This design was run with a modified .lib file in place of the original IHP SG13G2 PDK's. Gate delays, capacitances and power were changed (see the excerpt below), so these are not the results of the original IHP SG13G2. The PDK's .lef, .gds and wire RC files are unchanged.

==> config.mk <==
export PLATFORM = ihp-sg13g2
export DESIGN_NAME = register_scoreboard
export DESIGN_NICKNAME = d
export VERILOG_FILES = /design/src/rtl/register_scoreboard.sv
export SDC_FILE = /design/constraint.sdc
export NUM_CORES = 1
export LEC_CHECK = 0
export ABC_AREA = 0
export BUFFER_PORTS_ARGS = -buffer_cell sg13g2_buf_2
export CAP_MARGIN = 15
export CORE_MARGIN = 20
export CORE_UTILIZATION = 62
export DETAILED_ROUTE_END_ITERATION = 8
export GPL_ROUTABILITY_DRIVEN = 0
export LIB_FILES = /design/modified/sg13g2_stdcell_typ_1p20V_25C.lib
export PLACE_DENSITY_LB_ADDON = 0.2
export SYNTH_ARGS = -nofsm -noshare
export SYNTH_HDL_FRONTEND = slang
export SYNTH_SLANG_ARGS = --single-unit
==> constraint.sdc <==
create_clock -name clk -period 2.4 [get_ports clk]
set_clock_uncertainty 0.2 [all_clocks]
set_input_delay 0 -clock clk [delete_from_list [all_inputs] [get_ports clk]]
set_output_delay 0 -clock clk [all_outputs]
set_load 0.05 [all_outputs]
==> src/rtl/register_scoreboard.sv <==
// register_scoreboard: decode-stage RAW/WAW interlock for the 5-stage core.
// Keeps a small saturating count of in-flight writes per architectural register,
// raises the decode stall for dirty operands or a full counter, and runs a
// drain sequencer (RUN -> DRAIN -> ACK -> HOLD/RUN) for fence/CSR/flush logic.
// Optional build macro SCOREBOARD_STATS_EN adds stall_cycles/drain_cycles counters.
module register_scoreboard #(
    parameter int REGISTER_INDEX_WIDTH = 5,
    parameter int NUM_REGS             = 32,
    parameter int PENDING_WIDTH        = 2
) (
    input  logic                            clk,
    input  logic                            rst_n,
    input  logic                            issue_valid,
    input  logic [6:0]                      issue_op_code,
    input  logic [REGISTER_INDEX_WIDTH-1:0] issue_idx_src_1,
    input  logic [REGISTER_INDEX_WIDTH-1:0] issue_idx_src_2,
    input  logic [REGISTER_INDEX_WIDTH-1:0] issue_idx_dst,
    input  logic                            rf_write_en,
    input  logic [REGISTER_INDEX_WIDTH-1:0] rf_write_idx,
    input  logic                            drain_req,
    output logic                            stall,
    output logic                            issue_fire,
    output logic                            drain_ack,
    output logic [NUM_REGS-1:0]             busy_mask
`ifdef SCOREBOARD_STATS_EN
    ,
    output logic [31:0]                     stall_cycles,
    output logic [31:0]                     drain_cycles
`else
    // statistics outputs are not present in this build
`endif
);

    localparam logic [6:0] OP_R      = 7'b0110011;
    localparam logic [6:0] OP_STORE  = 7'b0100011;
    localparam logic [6:0] OP_BRANCH = 7'b1100011;
    localparam logic [6:0] OP_LOAD   = 7'b0000011;
    localparam logic [6:0] OP_IMM    = 7'b0010011;
    localparam logic [6:0] OP_JALR   = 7'b1100111;
    localparam logic [6:0] OP_LUI    = 7'b0110111;
    localparam logic [6:0] OP_AUIPC  = 7'b0010111;
    localparam logic [6:0] OP_JAL    = 7'b1101111;

    localparam logic [PENDING_WIDTH-1:0] PEND_ONE = {{(PENDING_WIDTH-1){1'b0}}, 1'b1};
    localparam logic [PENDING_WIDTH-1:0] PEND_MAX = {PENDING_WIDTH{1'b1}};

    typedef enum logic [1:0] {
        ST_RUN   = 2'd0,
        ST_DRAIN = 2'd1,
        ST_ACK   = 2'd2,
        ST_HOLD  = 2'd3
    } state_t;

    state_t                   state_q, state_d;
    logic [PENDING_WIDTH-1:0] pending_q [NUM_REGS];
    logic [PENDING_WIDTH-1:0] pending_d [NUM_REGS];
    logic [NUM_REGS-1:0]      inc_vec, dec_vec;
    logic                     use_rs1, use_rs2, writes_rd;
    logic                     src1_hz, src2_hz, rd_full;
    logic                     all_clear_d;

    // Decode which operands the instruction reads and whether it writes rd.
    always_comb begin
        use_rs1   = 1'b0;
        use_rs2   = 1'b0;
        writes_rd = 1'b0;
        case (issue_op_code)
            OP_R:                 begin use_rs1 = 1'b1; use_rs2 = 1'b1; writes_rd = 1'b1; end
            OP_STORE, OP_BRANCH:  begin use_rs1 = 1'b1; use_rs2 = 1'b1; end
            OP_LOAD, OP_IMM,
            OP_JALR:              begin use_rs1 = 1'b1; writes_rd = 1'b1; end
            OP_LUI, OP_AUIPC,
            OP_JAL:               writes_rd = 1'b1;
            default:              ;
        endcase
    end

    // Hazard detection; a same-cycle retire that empties a source (or frees a
    // slot in a full rd counter) lets the instruction through.
    always_comb begin
        src1_hz = use_rs1 && (issue_idx_src_1 != '0) && (pending_q[issue_idx_src_1] != '0)
                  && !(rf_write_en && (rf_write_idx == issue_idx_src_1)
                       && (pending_q[issue_idx_src_1] == PEND_ONE));
        src2_hz = use_rs2 && (issue_idx_src_2 != '0) && (pending_q[issue_idx_src_2] != '0)
                  && !(rf_write_en && (rf_write_idx == issue_idx_src_2)
                       && (pending_q[issue_idx_src_2] == PEND_ONE));
        rd_full = writes_rd && (issue_idx_dst != '0) && (pending_q[issue_idx_dst] == PEND_MAX)
                  && !(rf_write_en && (rf_write_idx == issue_idx_dst));
        stall      = issue_valid && (src1_hz || src2_hz || rd_full || (state_q != ST_RUN));
        issue_fire = issue_valid && !stall;
    end

    // Per-register increment (accepted writer) and decrement (retire) requests.
    always_comb begin
        inc_vec = '0;
        dec_vec = '0;
        for (int r = 1; r < NUM_REGS; r++) begin
            inc_vec[r] = issue_fire && writes_rd
                         && (issue_idx_dst == REGISTER_INDEX_WIDTH'(r));
            dec_vec[r] = rf_write_en && (rf_write_idx == REGISTER_INDEX_WIDTH'(r))
                         && (pending_q[r] != '0);
        end
    end

    // Next pending counts; inc and dec together cancel, x0 stays empty.
    always_comb begin
        all_clear_d = 1'b1;
        for (int r = 0; r < NUM_REGS; r++) begin
            pending_d[r] = pending_q[r];
            if (inc_vec[r] && !dec_vec[r]) begin
                pending_d[r] = pending_q[r] + PEND_ONE;
            end else if (dec_vec[r] && !inc_vec[r]) begin
                pending_d[r] = pending_q[r] - PEND_ONE;
            end
        end
        pending_d[0] = '0;
        for (int r = 0; r < NUM_REGS; r++) begin
            if (pending_d[r] != '0) begin
                all_clear_d = 1'b0;
            end
        end
    end

    // Busy view of the registered counters.
    always_comb begin
        busy_mask = '0;
        for (int r = 0; r < NUM_REGS; r++) begin
            busy_mask[r] = (pending_q[r] != '0);
        end
    end

    // Drain sequencer next-state and acknowledge output.
    always_comb begin
        state_d   = state_q;
        drain_ack = 1'b0;
        case (state_q)
            ST_RUN:   if (drain_req) state_d = ST_DRAIN;
            ST_DRAIN: if (all_clear_d) state_d = ST_ACK;
            ST_ACK: begin
                drain_ack = 1'b1;
                state_d   = drain_req ? ST_HOLD : ST_RUN;
            end
            ST_HOLD:  if (!drain_req) state_d = ST_RUN;
            default:  state_d = ST_RUN;
        endcase
    end

    // State and counter registers.
    always_ff @(posedge clk or negedge rst_n) begin
        if (!rst_n) begin
            state_q <= ST_RUN;
            for (int r = 0; r < NUM_REGS; r++) begin
                pending_q[r] <= '0;
            end
        end else begin
            state_q <= state_d;
            for (int r = 0; r < NUM_REGS; r++) begin
                pending_q[r] <= pending_d[r];
            end
        end
    end

`ifdef SCOREBOARD_STATS_EN
    logic [31:0] stall_cycles_q, stall_cycles_d;
    logic [31:0] drain_cycles_q, drain_cycles_d;

    // Saturating event counters for stalled decode cycles and drain cycles.
    always_comb begin
        stall_cycles_d = stall_cycles_q;
        drain_cycles_d = drain_cycles_q;
        if (issue_valid && stall && (stall_cycles_q != 32'hFFFF_FFFF)) begin
            stall_cycles_d = stall_cycles_q + 32'd1;
        end
        if ((state_q == ST_DRAIN) && (drain_cycles_q != 32'hFFFF_FFFF)) begin
            drain_cycles_d = drain_cycles_q + 32'd1;
        end
    end

    // Statistics registers.
    always_ff @(posedge clk or negedge rst_n) begin
        if (!rst_n) begin
            stall_cycles_q <= '0;
            drain_cycles_q <= '0;
        end else begin
            stall_cycles_q <= stall_cycles_d;
            drain_cycles_q <= drain_cycles_d;
        end
    end

    assign stall_cycles = stall_cycles_q;
    assign drain_cycles = drain_cycles_q;
`else
    // no statistics counters in this build
`endif

endmodule

==> ihp-sg13g2_excerpts/config.mk <==
# Excerpt of ihp-sg13g2/config.mk
# The design's config.mk overrides what is set with ?=.
export DONT_USE_CELLS += \
sg13g2_lgcp_1 \
sg13g2_sighold \
sg13g2_slgcp_1 \
sg13g2_dfrbp_2
export IO_PLACER_V ?= Metal2
export IO_PLACER_H ?= Metal3
export MIN_ROUTING_LAYER    ?= Metal2
export MAX_ROUTING_LAYER    ?= Metal5
==> ihp-sg13g2_excerpts/tech.lef <==
# Excerpt of ihp-sg13g2/lef/sg13g2_tech.lef
LAYER Metal2
  TYPE ROUTING ;
  DIRECTION VERTICAL ;
  PITCH 0.48 ;
  WIDTH 0.20 ;
END Metal2
LAYER Metal3
  TYPE ROUTING ;
  DIRECTION HORIZONTAL ;
  PITCH 0.42 ;
  WIDTH 0.20 ;
END Metal3
LAYER Metal4
  TYPE ROUTING ;
  DIRECTION VERTICAL ;
  PITCH 0.48 ;
  WIDTH 0.20 ;
END Metal4
LAYER Metal5
  TYPE ROUTING ;
  DIRECTION HORIZONTAL ;
  PITCH 0.42 ;
  WIDTH 0.20 ;
END Metal5
# Excerpt of ihp-sg13g2/lef/sg13g2_stdcell.lef
SITE CoreSite
  CLASS CORE ;
  SIZE 0.48 BY 3.78 ;
END CoreSite
==> ihp-sg13g2_excerpts/setRC.tcl <==
# Excerpt of ihp-sg13g2/setRC.tcl
# Resistance in kohm and capacitance in pF, per um of wire. Final timing uses extracted values instead.
set_layer_rc -layer Metal2 -resistance 2.53519E-03 -capacitance 1.69121E-04
set_layer_rc -layer Metal3 -resistance 1.54329E-03 -capacitance 1.82832E-04
set_layer_rc -layer Metal4 -resistance 6.31424E-04 -capacitance 1.66454E-04
set_layer_rc -layer Metal5 -resistance 6.84051E-04 -capacitance 8.57431E-05
set_wire_rc -signal -resistance 2.07259E-03 -capacitance 1.73072E-04
set_wire_rc -clock -resistance 2.48603E-03 -capacitance 1.44812E-04
==> ihp-sg13g2_excerpts/modified/cells.lib <==
/* modified .lib (not the original values) */
/* Excerpt of the modified library that the flow read. Cells: for some kinds of gate, the type with
   the most total area after synthesis of run 1. It also covers part of the worst setup path after
   layout of run 1. Delay tables are given for some arcs of that path, cut to the rows and columns
   near its slews and loads. Of an arc's conditions, only those that set its delay on the path are
   kept. The other tables are samples, cut to their first index points. Other cells, attributes and
   tables are omitted. */
/* /design/modified/sg13g2_stdcell_typ_1p20V_25C.lib (modified) */
library (sg13g2_stdcell_typ_1p20V_25C) {
  delay_model : table_lookup;
  capacitive_load_unit (1,pf);
  leakage_power_unit : "1pW";
  time_unit : "1ns";
  voltage_unit : "1V";
  input_threshold_pct_fall : 50;
  input_threshold_pct_rise : 50;
  nom_voltage : 1.2;
  output_threshold_pct_fall : 50;
  output_threshold_pct_rise : 50;
  slew_lower_threshold_pct_fall : 20;
  slew_lower_threshold_pct_rise : 20;
  slew_upper_threshold_pct_fall : 80;
  slew_upper_threshold_pct_rise : 80;
  power_lut_template (POWER_7x7ds1) {
    variable_1 : input_transition_time;
    variable_2 : total_output_net_capacitance;
  }
  lu_table_template (TIMING_DELAY_7x7ds1) {
    variable_1 : input_net_transition;
    variable_2 : total_output_net_capacitance;
  }
  power_lut_template (passive_POWER_7x1ds1) {
    variable_1 : input_transition_time;
  }
  cell (sg13g2_a21oi_1) {
    area : 9.072;
    cell_leakage_power : 91.5816;
    pin (Y) {
      direction : "output";
      function : "!((A1*A2)+B1)";
      max_capacitance : 0.3;
    }
    pin (A1) {
      direction : "input";
      capacitance : 0.00349615;
    }
    pin (A2) {
      direction : "input";
      capacitance : 0.00353741;
    }
    pin (B1) {
      direction : "input";
      capacitance : 0.00333882;
    }
  }
  cell (sg13g2_a221oi_1) {
    area : 14.5152;
    pin (Y) {
      direction : "output";
      function : "!((A1*A2)+(B1*B2)+C1)";
      max_capacitance : 0.3;
      timing () {
        related_pin : "C1";
        timing_sense : negative_unate;
        timing_type : combinational;
        when : "(!A1 * !A2 * B1 * !B2)";
        cell_fall (TIMING_DELAY_7x7ds1) {
          index_1 ("0.0186, 0.0966");
          index_2 ("0.001, 0.0234, 0.039");
          values ( \
            "0.0128347, 0.0390961, 0.0567763", \
            "0.0256256, 0.0628534, 0.0819499" \
          );
        }
      }
    }
    pin (A1) {
      direction : "input";
      capacitance : 0.0034412;
    }
    pin (A2) {
      direction : "input";
      capacitance : 0.00348287;
    }
    pin (B1) {
      direction : "input";
      capacitance : 0.00339245;
    }
    pin (B2) {
      direction : "input";
      capacitance : 0.00350388;
    }
    pin (C1) {
      direction : "input";
      capacitance : 0.00331284;
    }
  }
  cell (sg13g2_and2_1) {
    area : 9.072;
    cell_leakage_power : 77.0616;
    pin (X) {
      direction : "output";
      function : "(A*B)";
      max_capacitance : 0.3;
      timing () {
        related_pin : "A";
        timing_sense : positive_unate;
        timing_type : combinational;
        cell_rise (TIMING_DELAY_7x7ds1) {
          index_1 ("0.174, 0.3294");
          index_2 ("0.001, 0.0234, 0.039");
          values ( \
            "0.0813355, 0.129333, 0.159153", \
            "0.101637, 0.151618, 0.181271" \
          );
        }
      }
    }
    pin (A) {
      direction : "input";
      capacitance : 0.00251713;
    }
    pin (B) {
      direction : "input";
      capacitance : 0.00251076;
    }
  }
  cell (sg13g2_buf_1) {
    area : 7.2576;
    cell_leakage_power : 91.5631;
    pin (X) {
      direction : "output";
      function : "A";
      max_capacitance : 0.3;
    }
    pin (A) {
      direction : "input";
      capacitance : 0.00296504;
    }
  }
  cell (sg13g2_dfrbpq_1) {
    area : 48.9888;
    cell_leakage_power : 439.044;
    pin (Q) {
      direction : "output";
      function : "IQ";
      max_capacitance : 0.3;
      timing () {
        related_pin : "CLK";
        timing_sense : non_unate;
        timing_type : rising_edge;
        cell_fall (TIMING_DELAY_7x7ds1) {
          index_1 ("0.0186, 0.0966");
          index_2 ("0.0234, 0.039, 0.0648, 0.108");
          values ( \
            "0.173568, 0.202297, 0.249713, 0.329056", \
            "0.204888, 0.23373, 0.281122, 0.36034" \
          );
        }
      }
    }
    pin (CLK) {
      direction : "input";
      capacitance : 0.00368367;
      internal_power () {
        rise_power (passive_POWER_7x1ds1) {
          index_1 ("0.0186, 0.0966");
          values ( \
            "0.0082851, 0.00799537" \
          );
        }
      }
    }
    pin (D) {
      direction : "input";
      capacitance : 0.00188809;
    }
    pin (RESET_B) {
      direction : "input";
      capacitance : 0.00676526;
    }
    ff (IQ,IQN) {
      clear : "RESET_B'";
      clocked_on : "CLK";
      next_state : "D";
    }
  }
  cell (sg13g2_dlygate4sd3_1) {
    area : 16.3296;
    pin (X) {
      direction : "output";
      function : "A";
      max_capacitance : 0.3;
      timing () {
        related_pin : "A";
        timing_sense : positive_unate;
        timing_type : combinational;
        cell_fall (TIMING_DELAY_7x7ds1) {
          index_1 ("0.0186, 0.0966, 0.174");
          index_2 ("0.001, 0.0234, 0.039");
          values ( \
            "0.290733, 0.354012, 0.385986", \
            "0.325681, 0.38894, 0.420495", \
            "0.354957, 0.418267, 0.450294" \
          );
        }
      }
    }
    pin (A) {
      direction : "input";
      capacitance : 0.00196729;
    }
  }
  cell (sg13g2_inv_1) {
    area : 5.4432;
    cell_leakage_power : 55.4428;
    pin (Y) {
      direction : "output";
      function : "!(A)";
      max_capacitance : 0.3;
      timing () {
        related_pin : "A";
        timing_sense : negative_unate;
        timing_type : combinational;
        cell_rise (TIMING_DELAY_7x7ds1) {
          index_1 ("0.0186, 0.0966");
          index_2 ("0.001, 0.0234");
          values ( \
            "0.0158348, 0.0653706", \
            "0.0306717, 0.0980818" \
          );
        }
      }
    }
    pin (A) {
      direction : "input";
      capacitance : 0.00266673;
    }
  }
  cell (sg13g2_mux2_1) {
    area : 18.144;
    pin (X) {
      direction : "output";
      function : "(!S*A0)+(S*A1)";
      max_capacitance : 0.3;
      timing () {
        related_pin : "A0";
        timing_sense : positive_unate;
        timing_type : combinational;
        cell_fall (TIMING_DELAY_7x7ds1) {
          index_1 ("0.0186, 0.0966");
          index_2 ("0.001, 0.0234");
          values ( \
            "0.0738609, 0.130428", \
            "0.0978751, 0.155271" \
          );
        }
      }
    }
    pin (A0) {
      direction : "input";
      capacitance : 0.00361472;
    }
    pin (A1) {
      direction : "input";
      capacitance : 0.00374999;
    }
    pin (S) {
      direction : "input";
      capacitance : 0.0065654;
    }
  }
  cell (sg13g2_mux4_1) {
    area : 38.1024;
    cell_leakage_power : 260.386;
    pin (X) {
      direction : "output";
      function : "(A0*(!S0*!S1))+(A1*(S0*!S1))+(A2*(!S0*S1))+(A3*(S0*S1))";
      max_capacitance : 0.3;
      internal_power () {
        related_pin : "S1";
        rise_power (POWER_7x7ds1) {
          index_1 ("0.0186, 0.0966, 0.174");
          index_2 ("0.001, 0.0234, 0.039");
          values ( \
            "0.00461061, 0.00479612, 0.00482445", \
            "0.00479252, 0.00501721, 0.00503196", \
            "0.00496113, 0.00513107, 0.00517571" \
          );
        }
      }
    }
    pin (A0) {
      direction : "input";
      capacitance : 0.00361712;
    }
    pin (A1) {
      direction : "input";
      capacitance : 0.00358766;
    }
    pin (A2) {
      direction : "input";
      capacitance : 0.00361537;
    }
    pin (A3) {
      direction : "input";
      capacitance : 0.00369565;
    }
    pin (S0) {
      direction : "input";
      capacitance : 0.0107234;
    }
    pin (S1) {
      direction : "input";
      capacitance : 0.00652346;
    }
  }
  cell (sg13g2_nand2_1) {
    area : 7.2576;
    cell_leakage_power : 77.9958;
    pin (Y) {
      direction : "output";
      function : "!(A*B)";
      max_capacitance : 0.3;
      timing () {
        related_pin : "A";
        timing_sense : negative_unate;
        timing_type : combinational;
        cell_rise (TIMING_DELAY_7x7ds1) {
          index_1 ("0.0186, 0.0966, 0.174");
          index_2 ("0.001, 0.0234, 0.039");
          values ( \
            "0.0115862, 0.0442988, 0.066349", \
            "0.0222899, 0.0660516, 0.0888884", \
            "0.0276314, 0.0832871, 0.108851" \
          );
        }
      }
    }
    pin (A) {
      direction : "input";
      capacitance : 0.00392486;
    }
    pin (B) {
      direction : "input";
      capacitance : 0.00405024;
    }
  }
  cell (sg13g2_nor2_1) {
    area : 7.2576;
    cell_leakage_power : 74.6312;
    pin (Y) {
      direction : "output";
      function : "!(A+B)";
      max_capacitance : 0.3;
    }
    pin (A) {
      direction : "input";
      capacitance : 0.00322312;
    }
    pin (B) {
      direction : "input";
      capacitance : 0.0030942;
    }
  }
  cell (sg13g2_nor4_1) {
    area : 10.8864;
    pin (Y) {
      direction : "output";
      function : "!(A+B+C+D)";
      max_capacitance : 0.3;
      timing () {
        related_pin : "C";
        timing_sense : negative_unate;
        timing_type : combinational;
        cell_rise (TIMING_DELAY_7x7ds1) {
          index_1 ("0.0186, 0.0966, 0.174");
          index_2 ("0.001, 0.0234, 0.039");
          values ( \
            "0.0712709, 0.26612, 0.399938", \
            "0.0887432, 0.284983, 0.419264", \
            "0.101139, 0.302854, 0.437239" \
          );
        }
      }
    }
    pin (A) {
      direction : "input";
      capacitance : 0.00316595;
    }
    pin (B) {
      direction : "input";
      capacitance : 0.00318318;
    }
    pin (C) {
      direction : "input";
      capacitance : 0.00315067;
    }
    pin (D) {
      direction : "input";
      capacitance : 0.00300255;
    }
  }
  cell (sg13g2_o21ai_1) {
    area : 9.072;
    cell_leakage_power : 130.439;
    pin (Y) {
      direction : "output";
      function : "!((A1+A2)*B1)";
      max_capacitance : 0.3;
      timing () {
        related_pin : "A2";
        timing_sense : negative_unate;
        timing_type : combinational;
        cell_fall (TIMING_DELAY_7x7ds1) {
          index_1 ("0.0186, 0.0966, 0.174");
          index_2 ("0.001, 0.0234");
          values ( \
            "0.0302782, 0.102928", \
            "0.0481755, 0.129931", \
            "0.0579589, 0.152192" \
          );
        }
      }
      internal_power () {
        related_pin : "B1";
        rise_power (POWER_7x7ds1) {
          index_1 ("0.0186, 0.0966");
          index_2 ("0.001, 0.0234, 0.039");
          values ( \
            "0.00115651, 0.00150723, 0.00150202", \
            "0.00105178, 0.00134604, 0.00137266" \
          );
        }
      }
    }
    pin (A1) {
      direction : "input";
      capacitance : 0.00323669;
    }
    pin (A2) {
      direction : "input";
      capacitance : 0.00320698;
    }
    pin (B1) {
      direction : "input";
      capacitance : 0.00308124;
    }
  }
  cell (sg13g2_or2_1) {
    area : 9.072;
    cell_leakage_power : 73.5328;
    pin (X) {
      direction : "output";
      function : "(A+B)";
      max_capacitance : 0.3;
    }
    pin (A) {
      direction : "input";
      capacitance : 0.0029625;
    }
    pin (B) {
      direction : "input";
      capacitance : 0.00275654;
    }
  }
  cell (sg13g2_or4_1) {
    area : 14.5152;
    pin (X) {
      direction : "output";
      function : "(A+B+C+D)";
      max_capacitance : 0.3;
      timing () {
        related_pin : "C";
        timing_sense : positive_unate;
        timing_type : combinational;
        cell_rise (TIMING_DELAY_7x7ds1) {
          index_1 ("0.0186, 0.0966, 0.174");
          index_2 ("0.001, 0.0234, 0.039");
          values ( \
            "0.0417207, 0.0859643, 0.114786", \
            "0.0678275, 0.112529, 0.141363", \
            "0.085109, 0.130652, 0.159442" \
          );
        }
      }
    }
    pin (A) {
      direction : "input";
      capacitance : 0.00310542;
    }
    pin (B) {
      direction : "input";
      capacitance : 0.00299658;
    }
    pin (C) {
      direction : "input";
      capacitance : 0.00295727;
    }
    pin (D) {
      direction : "input";
      capacitance : 0.00285875;
    }
  }
  cell (sg13g2_tielo) {
    area : 7.2576;
    cell_leakage_power : 56.1126;
    pin (L_LO) {
      direction : "output";
      function : "0";
    }
  }
  cell (sg13g2_xnor2_1) {
    area : 14.5152;
    cell_leakage_power : 192.819;
    pin (Y) {
      direction : "output";
      function : "!(A^B)";
      max_capacitance : 0.3;
      timing () {
        related_pin : "A";
        timing_sense : non_unate;
        timing_type : combinational;
        cell_rise (TIMING_DELAY_7x7ds1) {
          index_1 ("0.0186, 0.0966, 0.174");
          index_2 ("0.001, 0.0234, 0.039");
          values ( \
            "0.0304618, 0.104392, 0.154754", \
            "0.0458852, 0.122406, 0.172972", \
            "0.0554664, 0.137966, 0.188968" \
          );
        }
      }
    }
    pin (A) {
      direction : "input";
      capacitance : 0.00747698;
    }
    pin (B) {
      direction : "input";
      capacitance : 0.00676745;
    }
  }
}
(results with the modified .lib)
; ---- Use of the excerpt's cells after synthesis of run 1
[synth_cells_by_type]
columns = cell, count, total_area_um2
row1 = dfrbpq_1, 64, 3135.3
row2 = mux4_1, 28, 1066.9
row3 = mux2_1, 47, 852.8
row4 = o21ai_1, 74, 671.3
row5 = nand2_1, 88, 638.7
row6 = nor2_1, 51, 370.1
row7 = xnor2_1, 25, 362.9
row8 = buf_1, 45, 326.6
row9 = or2_1, 36, 326.6
row10 = a21oi_1, 30, 272.2
row11 = nor4_1, 21, 228.6
row12 = and2_1, 22, 199.6
row13 = inv_1, 36, 196.0
row14 = or4_1, 10, 145.2
row15 = a221oi_1, 7, 101.6
row16 = tielo, 1, 7.3
row17 = other types (17), 271, 2908.0
row18 = all cells, 856, 11809.5

; ---- Slew, load and delay along the final worst setup path of run 1
; Extracted parasitics: loads include the wires, and delays are computed at the effective capacitance, not at the whole load.
[layout_launch]
kind = register to register
launch_clock_arrival_ns = 0.2946
[layout_arcs]
columns = cell, pins, edge_in_out, wire_delay_in_ns, in_slew_ns, output_load_pF, cell_delay_ns, out_arrival_ns
row1 = dfrbpq_1, CLK to Q, rise to fall, 0.0000, 0.0275, 0.0508, 0.2267, 0.5212
row2 = mux4_1, A1 to X, fall to fall, 0.0019, 0.1332, 0.0052, 0.1664, 0.6895
row3 = mux2_1, A0 to X, fall to fall, 0.0000, 0.0343, 0.0175, 0.1204, 0.8100
row4 = nor4_1, C to Y, fall to rise, 0.0002, 0.0594, 0.0059, 0.1234, 0.9336
row5 = or4_1, C to X, rise to rise, 0.0001, 0.1152, 0.0078, 0.0856, 1.0193
row6 = a221oi_1, C1 to Y, rise to fall, 0.0001, 0.0290, 0.0176, 0.0350, 1.0544
row7 = nor3_1, A to Y, fall to rise, 0.0002, 0.0720, 0.0230, 0.2117, 1.2664
row8 = and2_1, A to X, rise to rise, 0.0005, 0.2285, 0.0093, 0.1064, 1.3733
row9 = o21ai_1, A2 to Y, rise to fall, 0.0000, 0.0372, 0.0106, 0.0665, 1.4399
row10 = dlygate4sd3_1, A to X, fall to fall, 0.0002, 0.0612, 0.0125, 0.3422, 1.7822
row11 = or4_1, C to X, fall to fall, 0.0002, 0.0531, 0.0043, 0.1257, 1.9081
row12 = dlygate4sd3_1, A to X, fall to fall, 0.0001, 0.0299, 0.0087, 0.3175, 2.2256
row13 = nor4_2, C to Y, fall to rise, 0.0001, 0.0430, 0.0077, 0.1017, 2.3275
row14 = a21o_1, B1 to X, rise to rise, 0.0000, 0.0915, 0.0025, 0.0455, 2.3730
[layout_path_end]
t_arrival_ns = 2.3730
required_ns = 2.4136
path_slack_ns = 0.0406

(results with the modified .lib)
==> results of run 1 <==
==> registers in the layout, indices dropped and copies added (netlist names) <==
name	cells
pending_q	62
state_q	2
==> cell usage after synthesis <==
| cell | instances |
|---|---|
| and2_1 | 22 |
| nor3_1 | 32 |
| a21oi_1 | 30 |
| tielo | 1 |
| a221oi_1 | 7 |
| or2_1 | 36 |
| buf_2 | 18 |
| nand3_1 | 55 |
| nand2b_1 | 29 |
| mux2_1 | 47 |
| or4_1 | 10 |
| inv_2 | 2 |
| nor4_2 | 3 |
| a21o_1 | 10 |
| inv_1 | 36 |
| buf_4 | 8 |
| and4_1 | 3 |
| nor2b_1 | 22 |
| xor2_1 | 22 |
| dfrbpq_1 | 64 |
| buf_1 | 45 |
| o21ai_1 | 74 |
| a22oi_1 | 12 |
| mux4_1 | 28 |
| nor2_1 | 51 |
| nand2_1 | 88 |
| nor4_1 | 21 |
| or3_1 | 3 |
| xnor2_1 | 25 |
| nand4_1 | 36 |
| nand3b_1 | 7 |
| buf_8 | 4 |
| and3_1 | 5 |
==> stage by stage <==
| step | utilization, % | std cells |
|---|---|---|
| floorplan | - | 856 |
| global placement | 66.7 | 906 |
| detailed placement | 66.7 | 906 |
| CTS | 71.6 | 954 |
| global route | 72.0 | 959 |
| finish | 72.0 | 959 |
==> routing by layer <==
metal	GRT usage [%]	vias to the layer above	share of wire [%]
Metal4	2.15	56	14
Metal3	22.1	710	44
Metal5	0.371	-	1.5
Metal2	34.5	3372	41
Metal1	-	3320	-
==> timing repair <==
item                                   CTS  global route
setup buffers                            0             2
hold buffers                            31             3
setup endpoints to repair                0             2
gates resized for setup                  0             2
endpoints found under the hold margin   78             1
==> power by group through the flow <==
stage               clock network, mW  logic (mW)  registers, mW
floorplan                           0       0.304           1.13
global placement                    0       0.406           1.16
detailed placement                  0       0.416           1.16
CTS                             0.875       0.440           1.15
global route                    0.925       0.480           1.15
finish                          0.868       0.458           1.15
==> area by class of cell <==
type / count / area, um2
clock buffer: 17 / 392
fill: 869 / 5100
inverter: 38 / 210
multi-input combinational: 678 / 7760
sequential: 64 / 3140
tie: 1 / 7.26
timing repair buffer: 161 / 1620
==> worst register-to-register path: stages, from the launching register on <==
cell	delay, ns
dfrbpq_1	0.23
mux4_1	0.17
mux2_1	0.12
nor4_1	0.12
or4_1	0.09
a221oi_1	0.04
nor3_1	0.21
and2_1	0.11
o21ai_1	0.07
dlygate4sd3_1	0.34
or4_1	0.13
dlygate4sd3_1	0.32
nor4_2	0.10
a21o_1	0.05
==> cells by family (layout without fill, tap and decap cells) <==
family                    count (synthesis)  in the layout
DFF                                      64             64
AOI/OAI and AO/OA                       133            133
other                                     1              1
muxes                                    75             75
buffers and inverters                   113            216
xor gates and xnor gates                 47             47
and+or+nand+nor                         423            423
==> worst paths after layout <==
kind,startpoint,endpoint,cells after the start
setup reg to reg,pending_q[27]$_DFF_PN0_,state_q[1]$_DFFE_PN0P_,13
hold / removal,issue_idx_src_2[3],pending_q[13]$_DFF_PN0_,7
max in group asynchronous,rst_n,pending_q[2]$_DFF_PN0_,5
min in group asynchronous,rst_n,pending_q[26]$_DFF_PN0_,3
setup / recovery,pending_q[27]$_DFF_PN0_,state_q[1]$_DFFE_PN0P_,13
hold reg to reg,state_q[1]$_DFFE_PN0P_,state_q[1]$_DFFE_PN0P_,1
==> impl_metrics.env, run 1 <==
export IMPL_outcome="complete, but fails checks"
export IMPL_violations="max-fanout violations"
export IMPL_core_um2=18200
export IMPL_r2r_slack_ns=0.04
export IMPL_clk_pin_slew_ns=0.03
export IMPL_initial_core_util_pct=64.8
export IMPL_syn_avg_cell_area_um2=13.8
export IMPL_switching_power_mw=0.733
export IMPL_maxCapViolCount=0
export IMPL_drv_fanout=1
export IMPL_worstMarginPinSlew_ns=0.403
export IMPL_wirelength_metal2_um=13800
export IMPL_rows=35
export IMPL_wl_um=33800
export IMPL_die_y_um=178
export IMPL_finalPower_mw=2.48
export IMPL_root_buffer="buf_4"
export IMPL_crit_family="simple AND/OR/NAND/NOR gates"
export IMPL_antenna_found_initial=0
export IMPL_io_pins=67
export IMPL_p_int_mw=1.74
export IMPL_hp_class="input pin to flop"
export IMPL_wire_per_inst_um=35.3
export IMPL_worstSetupStartpointType="flop"
export IMPL_route_metal4_wl_um=4570
export IMPL_p_per_area_nw_per_um2=189
export IMPL_crit_buf_inv=2
export IMPL_fmax_mhz=424
export IMPL_yosys_area_share_simple_pct=32.6
export IMPL_period_minus_slack_ns=2.36
export IMPL_wl_metal3_um=14900
export IMPL_synth_mux_area_share_pct=16.3
export IMPL_synth_compound_area_share_pct=11.0
export IMPL_cts_tree="done"
export IMPL_netlist_area_um2=11800
export IMPL_final_common_cell="nand2_1"
export IMPL_vias=7458
export IMPL_clockBufferDepth=2
export IMPL_vdd_drop_max_v=0.00580
export IMPL_p_comb_share_pct=18.5
export IMPL_hpwlAfterDp_um=26200
export IMPL_netSwitchingFraction_pct=29.6
export IMPL_hold_viol_final=0
export IMPL_grt_max_degree=17
export IMPL_port_buffers=65
export IMPL_grt_pass1_wl_um=50400
export IMPL_ys_types=33
export IMPL_dieArea_um2=31700
export IMPL_syn_num_nets=888
export IMPL_post_place_ws_ns=0.209
export IMPL_syn_inst=856
export IMPL_cts_made_buffers=17
export IMPL_synth_seq_cells=64
export IMPL_critPathArrivalTime_ns=2.37
export IMPL_fin_crit_sh_pct=98.3
export IMPL_final_cell_mix="nand2_1, o21ai_1, buf_2"
export IMPL_hold_ws_ns=0.0310
export IMPL_crit_chain="mux4_1, mux2_1, nor4_1, or4_1, a221oi_1, nor3_1, and2_1, o21ai_1, dlygate4sd3_1, or4_1, dlygate4sd3_1, nor4_2, a21o_1"
export IMPL_clock_latency_ns=0.31
export IMPL_postLayoutSetupSlackWorst_ns=0.0406
export IMPL_grt_pass1_vias=6842
export IMPL_p_leak_nw=361
export IMPL_drive_gt1_share_pct=10.2
export IMPL_drv_slew=0
export IMPL_die_x_um=178
export IMPL_setup_viol=0
export IMPL_slew_headroom_pct=83.9
export IMPL_yosysWarnings=1
export IMPL_place_area_um2=12200
export IMPL_dr_pass1_iters=5
export IMPL_htree_levels=4
export IMPL_tns_ns=0
export IMPL_cts_num_sinks=64
export IMPL_gr_usage_all_layers_pct=14.3
export IMPL_synth_comb_area_leader="simple AND/OR/NAND/NOR gates"
export IMPL_n_antenna_cell=0
export IMPL_route_antenna_remaining_nets=0
export IMPL_area_growth_syn_to_layout_pct=11.1
export IMPL_tap_cells=0
export IMPL_ys_seq_area_share_pct=26.5
export IMPL_synth_top_area_share_pct=26.5
export IMPL_critical_path_class="flop to flop"
export IMPL_grt_overflow=0
export IMPL_design_area_um2=13100
export IMPL_crit_path_end_kind="flop"
export IMPL_drc=0
export IMPL_crit_required_ns=2.41
export IMPL_clkPwrFrac_pct=35.0
export IMPL_routed_via_density=7.78
export IMPL_finalNetCount=993
export IMPL_synthTopCellsByArea="dfrbpq_1, mux4_1, mux2_1"
export IMPL_crit_path_max_fanout=8
export IMPL_crit_slowest_cell="dlygate4sd3_1"
export IMPL_p_seq_share_pct=46.5
export IMPL_dr_first_iter_drc_count=801
export IMPL_critPathMaxStageDelay_ns=0.34
export IMPL_synth_top_area_cell="dfrbpq_1"
export IMPL_synth_xor_area_share_pct=5.78
Note: power is estimated with default switching activity, not from simulation.
==> run 2, diff against run 1 <==
- CORE_UTILIZATION: 62 -> 55
(results with the modified .lib)
==> run 2 against run 1 <==
Against the previous run: the flow still finishes with violations (max-fanout violations); critical path depth grew 4; non-clock buffer count increased by 6; fmax decreased by 0.25%; critical endpoint is now state_q[0]$_DFFE_PN0P_; design area up 3.6%; first-iteration DRC count is 9.1% higher; sequential share of layout area fell by 0.81 points; flip-flop and latch count did not move; register-to-register slack improved by 0.02 ns; highest routed layer unchanged; clock power rose by 65%.
==> impl_metrics.env, run 2 (synthesis gave the netlist of run 1 again) <==
export IMPL_cts_made_buffers=17
export IMPL_wl_um=35300
export IMPL_p_leak_nw=498
export IMPL_rsz0062_at_grt="no"
export IMPL_dr_pass1_iters=5
export IMPL_vias=7349
export IMPL_tap_cells=0
export IMPL_design_area_um2=13600
export IMPL_area_growth_syn_to_layout_pct=15.1
export IMPL_place_area_um2=12100
export IMPL_grt_overflow=0
export IMPL_crit_family="buffers and inverters"
export IMPL_critical_path_class="input pin to flop"
export IMPL_p_comb_share_pct=15.4
export IMPL_drc=0
export IMPL_p_int_mw=2.21
export IMPL_critPathMaxStageDelay_ns=0.35
export IMPL_die_y_um=187
export IMPL_clock_latency_ns=0.28
export IMPL_nFillCells=1098
export IMPL_cts_tree="done"
export IMPL_r2r_start="pending_q[17]$_DFF_PN0_"
export IMPL_drv_slew=0
export IMPL_clkPwrFrac_pct=46.9
export IMPL_violations="max-fanout violations"
export IMPL_hold_ws_ns=0.0436
export IMPL_die_x_um=187
export IMPL_period_minus_slack_ns=2.37
export IMPL_drv_fanout=1
export IMPL_n_antenna_cell=0
export IMPL_htree_levels=4
export IMPL_initial_core_util_pct=56.3
export IMPL_maxCapViolCount=0
export IMPL_crit_buf_inv=6
export IMPL_grt_max_degree=17
export IMPL_wire_per_inst_um=36.5
export IMPL_drive_gt1_share_pct=10.5
export IMPL_critPathArrivalTime_ns=2.35
export IMPL_outcome="complete, but fails checks"
export IMPL_cpMostUsedCell="dlygate4sd3_1"
export IMPL_fmax_mhz=423
export IMPL_tns_ns=0
export IMPL_route_metal4_wl_um=4390
export IMPL_dieArea_um2=34800
export IMPL_switching_power_mw=0.839
export IMPL_reg_top3="pending_q: 62 flops, state_q: 2 flops"
export IMPL_vdd_drop_max_v=0.00532
export IMPL_worstSetupStartpointType="input pin"
export IMPL_p_per_area_nw_per_um2=225
export IMPL_r2r_end="state_q[0]$_DFFE_PN0P_"
export IMPL_root_buffer="buf_8"
export IMPL_crit_chain="dlygate4sd3_1, buf_2, buf_1, buf_1, xor2_1, nor4_1, nand3_1, nand4_1, nor3_1, nor4_1, and2_1, o21ai_1, dlygate4sd3_1, or4_1, dlygate4sd3_1, nor4_2, nor2_1"
export IMPL_grt_pass1_wl_um=51900
export IMPL_largest_reg_flops=62
export IMPL_wl_metal3_um=15500
export IMPL_crit_path_max_fanout=8
export IMPL_slew_headroom_pct=76.4
export IMPL_hpwlAfterDp_um=27300
export IMPL_antenna_found_initial=0
export IMPL_holdPathStages=7
export IMPL_port_buffers=65
export IMPL_crit_path_end_kind="flop"
export IMPL_worst_r2r_path_depth=14
export IMPL_final_common_cell="nand2_1"
export IMPL_hold_viol_final=0
export IMPL_gr_usage_all_layers_pct=13.6
export IMPL_clk_pin_slew_ns=0.02
export IMPL_route_antenna_remaining_nets=0
export IMPL_rows=38
export IMPL_wirelength_metal2_um=15100
export IMPL_dr_first_iter_drc_count=874
export IMPL_finalPower_mw=3.05
export IMPL_crit_slowest_cell="dlygate4sd3_1"
export IMPL_fin_crit_sh_pct=98.6
export IMPL_crit_required_ns=2.38
export IMPL_p_seq_share_pct=37.7
export IMPL_r2r_slack_ns=0.06
export IMPL_clockBufferDepth=2
export IMPL_cts_num_sinks=64
export IMPL_io_pins=67
export IMPL_worstMarginPinSlew_ns=0.592
export IMPL_setup_viol=0
export IMPL_regMostFlops="pending_q"
export IMPL_hp_class="input pin to flop"
export IMPL_finalNetCount=999
export IMPL_min_to="pending_q[40]$_DFF_PN0_"
export IMPL_grt_pass1_vias=6942
export IMPL_core_um2=21000
export IMPL_routed_via_density=7.62
export IMPL_hp_start="issue_op_code[4]"
export IMPL_netSwitchingFraction_pct=27.5
export IMPL_final_cell_mix="nand2_1, o21ai_1, buf_2"
==> run 2: cell types whose count changed in the layout (fill, tap and decap cells not counted), sizes merged <==
cell | previous run | this run
dlygate4sd3 | 33 | 40
buf | 144 | 143
==> run 2: power groups by stage <==
stage / logic (mW) / registers (mW) / clock network [mW]
after global routing: 0.497 / 1.15 / 1.48
after global placement: 0.414 / 1.16 / 0
after CTS: 0.457 / 1.15 / 1.44
final: 0.469 / 1.15 / 1.43
after detailed placement: 0.422 / 1.16 / 0
after floorplan: 0.304 / 1.13 / 0
==> run 2: area by class of cell <==
cell class,instances,area [um2],area share [%]
Multi-Input combinational cell,678,7770,57.2
Sequential cell,64,3140,23.1
Timing Repair Buffer,167,1720,12.6
Clock buffer,17,749,5.51
Inverter,38,212,1.56
Tie cell,1,7.26,0.0534
==> run 2: tightest hold or removal path: cells and delay by family <==
kind	cells	cell delay [ns]
xor+xnor	1	0.04
simple gates	3	0.16
compound gates	2	0.21
buf+inv	1	0.06
==> run 2: through the flow <==
step	setup WS (ns)	std cells	utilization (%)
floorplan	0.648	856	-
global placement	0.283	905	57.9
detailed placement	0.228	905	57.9
CTS	0.0587	963	64.7
global route	0.00113	965	64.9
finish	0.0348	965	64.9
==> run 2: metal layers <==
layer	part of all wire (%)	vias up	track usage [%]
Metal5	0.68	-	0.185
Metal4	12	26	1.95
Metal3	44	593	21.0
Metal2	43	3410	32.8
Metal1	-	3320	-
==> run 2: worst max path at each step <==
stage | start | endpoint | slack [ns] | cells past startpoint
finish | issue_idx_dst[1] | state_q[0]$_DFFE_PN0P_ | 0.03 | 17
global placement | issue_idx_dst[2] | state_q[0]$_DFFE_PN0P_ | 0.28 | 15
detailed placement | issue_idx_src_1[1] | state_q[0]$_DFFE_PN0P_ | 0.23 | 18
global route | issue_idx_dst[1] | state_q[1]$_DFFE_PN0P_ | 0.001 | 19
CTS | pending_q[17]$_DFF_PN0_ | state_q[1]$_DFFE_PN0P_ | 0.06 | 13
floorplan | pending_q[33]$_DFF_PN0_ | state_q[1]$_DFFE_PN0P_ | 0.65 | 14
==> run 2: what timing repair did <==
action,in CTS,in global routing
endpoints found under the hold margin,76,0
setup buffers,0,2
endpoints found under the setup margin,0,2
hold buffers,41,0
gates resized for setup,0,8
==> run 3, diff against run 2 <==
- CORE_ASPECT_RATIO: unset -> 0.5
- CORE_MARGIN: 20 -> 22
(results with the modified .lib)
==> run 3 against run 2 <==
Against the previous run: critical endpoint is now state_q[1]$_DFFE_PN0P_; first-iteration DRC count decreased by 22%; fmax increased by 1.3%; combinational power decreased by 1%; utilization decreased by 1.1 points; sequential share of layout area increased by 0.23 points; global-route usage decreased by 1.4 points; routed wire length decreased by 1.6%; sequential power about the same; critical path type unchanged; the flow still finishes with violations (max-fanout violations); worst setup slack improved by 0.030 ns.
==> impl_metrics.env, run 3 (synthesis gave the netlist of run 1 again) <==
export IMPL_clock_latency_ns=0.27
export IMPL_reg_top3="pending_q: 62 flops, state_q: 2 flops"
export IMPL_routed_via_density=7.57
export IMPL_area_growth_syn_to_layout_pct=13.9
export IMPL_dr_first_iter_drc_count=684
export IMPL_core_um2=21100
export IMPL_clockBufferDepth=2
export IMPL_drc=0
export IMPL_io_pins=67
export IMPL_dr_pass1_iters=5
export IMPL_drive_gt1_share_pct=10.7
export IMPL_initial_core_util_pct=55.9
export IMPL_wl_um=34700
export IMPL_r2r_end="state_q[1]$_DFFE_PN0P_"
export IMPL_worst_r2r_path_depth=14
export IMPL_root_buffer="buf_8"
export IMPL_wire_per_inst_um=36.3
export IMPL_final_cell_mix="nand2_1, buf_2, o21ai_1"
export IMPL_grt_pass1_wl_um=50500
export IMPL_grt_max_degree=17
export IMPL_cts_num_sinks=64
export IMPL_crit_path_max_fanout=8
export IMPL_tns_ns=0
export IMPL_hpwlAfterDp_um=27300
export IMPL_r2r_start="pending_q[27]$_DFF_PN0_"
export IMPL_cts_tree="done"
export IMPL_grt_overflow=0
export IMPL_wirelength_metal2_um=14300
export IMPL_die_x_um=251
export IMPL_crit_required_ns=2.38
export IMPL_regMostFlops="pending_q"
export IMPL_drv_slew=0
export IMPL_gr_usage_all_layers_pct=12.2
export IMPL_period_minus_slack_ns=2.34
export IMPL_violations="max-fanout violations"
export IMPL_die_y_um=148
export IMPL_final_core_util_pct=63.7
export IMPL_fin_crit_sh_pct=97.3
export IMPL_clk_pin_slew_ns=0.02
export IMPL_hp_class="input pin to asynchronous set/reset pin"
export IMPL_critical_path_class="input pin to flop"
export IMPL_grt_pass1_vias=6800
export IMPL_vdd_drop_max_v=0.00307
export IMPL_fmax_mhz=428
export IMPL_worstMarginPinSlew_ns=0.510
export IMPL_wl_metal3_um=17200
export IMPL_route_antenna_remaining_nets=0
export IMPL_dieArea_um2=37100
export IMPL_tap_cells=0
export IMPL_r2r_slack_ns=0.16
export IMPL_antenna_found_initial=0
export IMPL_setup_viol=0
export IMPL_largest_reg_flops=62
export IMPL_htree_levels=4
export IMPL_drv_fanout=1
export IMPL_rows=27
export IMPL_finalNetCount=990
export IMPL_route_metal4_wl_um=2540
export IMPL_final_common_cell="nand2_1"
export IMPL_worstSetupStartpointType="input pin"
export IMPL_outcome="complete, but fails checks"
export IMPL_maxCapViolCount=0
export IMPL_crit_path_end_kind="flop"
export IMPL_rsz0062_at_grt="no"
export IMPL_critPathArrivalTime_ns=2.31
export IMPL_n_antenna_cell=0
export IMPL_hold_viol_final=0
export IMPL_cts_made_buffers=17
export IMPL_p_leak_nw=514
export IMPL_p_per_area_nw_per_um2=227
export IMPL_slew_headroom_pct=79.7
export IMPL_vias=7234
export IMPL_port_buffers=65
-- run 3: routing by layer --
| layer | share of wire, % | track usage [%] |
|---|---|---|
| Metal5 | 2.1 | 0.207 |
| Metal4 | 7.3 | 0.120 |
| Metal3 | 49 | 22.8 |
| Metal2 | 41 | 26.0 |
-- run 3: critical path, stage by stage --
cell and delay [ns]:
dlygate4sd3_1 0.28, buf_2 0.12, buf_1 0.20, buf_1 0.17
mux4_1 0.13, a22oi_1 0.06, nand3_1 0.04, o21ai_1 0.04
a221oi_1 0.12, dlygate4sd3_1 0.35, nor4_1 0.22, xor2_1 0.11
or4_1 0.15, nor4_1 0.09, nand3_1 0.06, nor4_2 0.12
a21o_1 0.05
-- run 3: area by class of cell --
| type | count | area (um2) |
|---|---|---|
| clock buffer | 17 | 749 |
| fill | 1102 | 7660 |
| inverter | 38 | 210 |
| multi-input combinational | 678 | 7760 |
| sequential | 64 | 3140 |
| tie | 1 | 7.26 |
| timing repair buffer | 158 | 1590 |
-- run 3: per-stage QoR --
step	cell area, um2	hold slack, ns	total power, mW	std cells	setup slack (ns)
2_1_floorplan	11800	-0.122	1.44	856	0.648
3_3_place_gp	12200	-0.0527	1.57	909	0.274
3_5_place_dp	12200	-0.0550	1.58	909	0.244
4_1_cts	13400	0.00304	3.04	956	0.144
5_1_grt	13500	0.0319	3.13	956	0.0149
6_report	13500	0.0420	3.05	956	0.0647
-- run 3: worst max-delay path by stage --
stage	startpoint	to	slack (ns)	depth (start not counted)
floorplan	pending_q[33]$_DFF_PN0_	state_q[1]$_DFFE_PN0P_	0.65	14
finish	issue_idx_src_2[2]	state_q[1]$_DFFE_PN0P_	0.06	17
global placement	issue_idx_src_1[1]	state_q[1]$_DFFE_PN0P_	0.27	17
global route	issue_op_code[4]	state_q[1]$_DFFE_PN0P_	0.01	17
detailed placement	issue_idx_src_1[1]	state_q[0]$_DFFE_PN0P_	0.24	17
CTS	issue_idx_src_2[2]	state_q[1]$_DFFE_PN0P_	0.14	17
-- run 3: repair_timing --
item	CTS	global route
endpoints found under the setup margin	0	2
gates resized for setup	0	1
hold buffers	30	0
endpoints found under the hold margin	74	0
setup buffers	0	0
-- run 3: where the power goes --
part           switching [mW]  total (mW)  internal [mW]
sequential             0.0431        1.15           1.11
clock                   0.495        1.43          0.937
combinational           0.300       0.464          0.163
total                   0.838        3.05           2.21
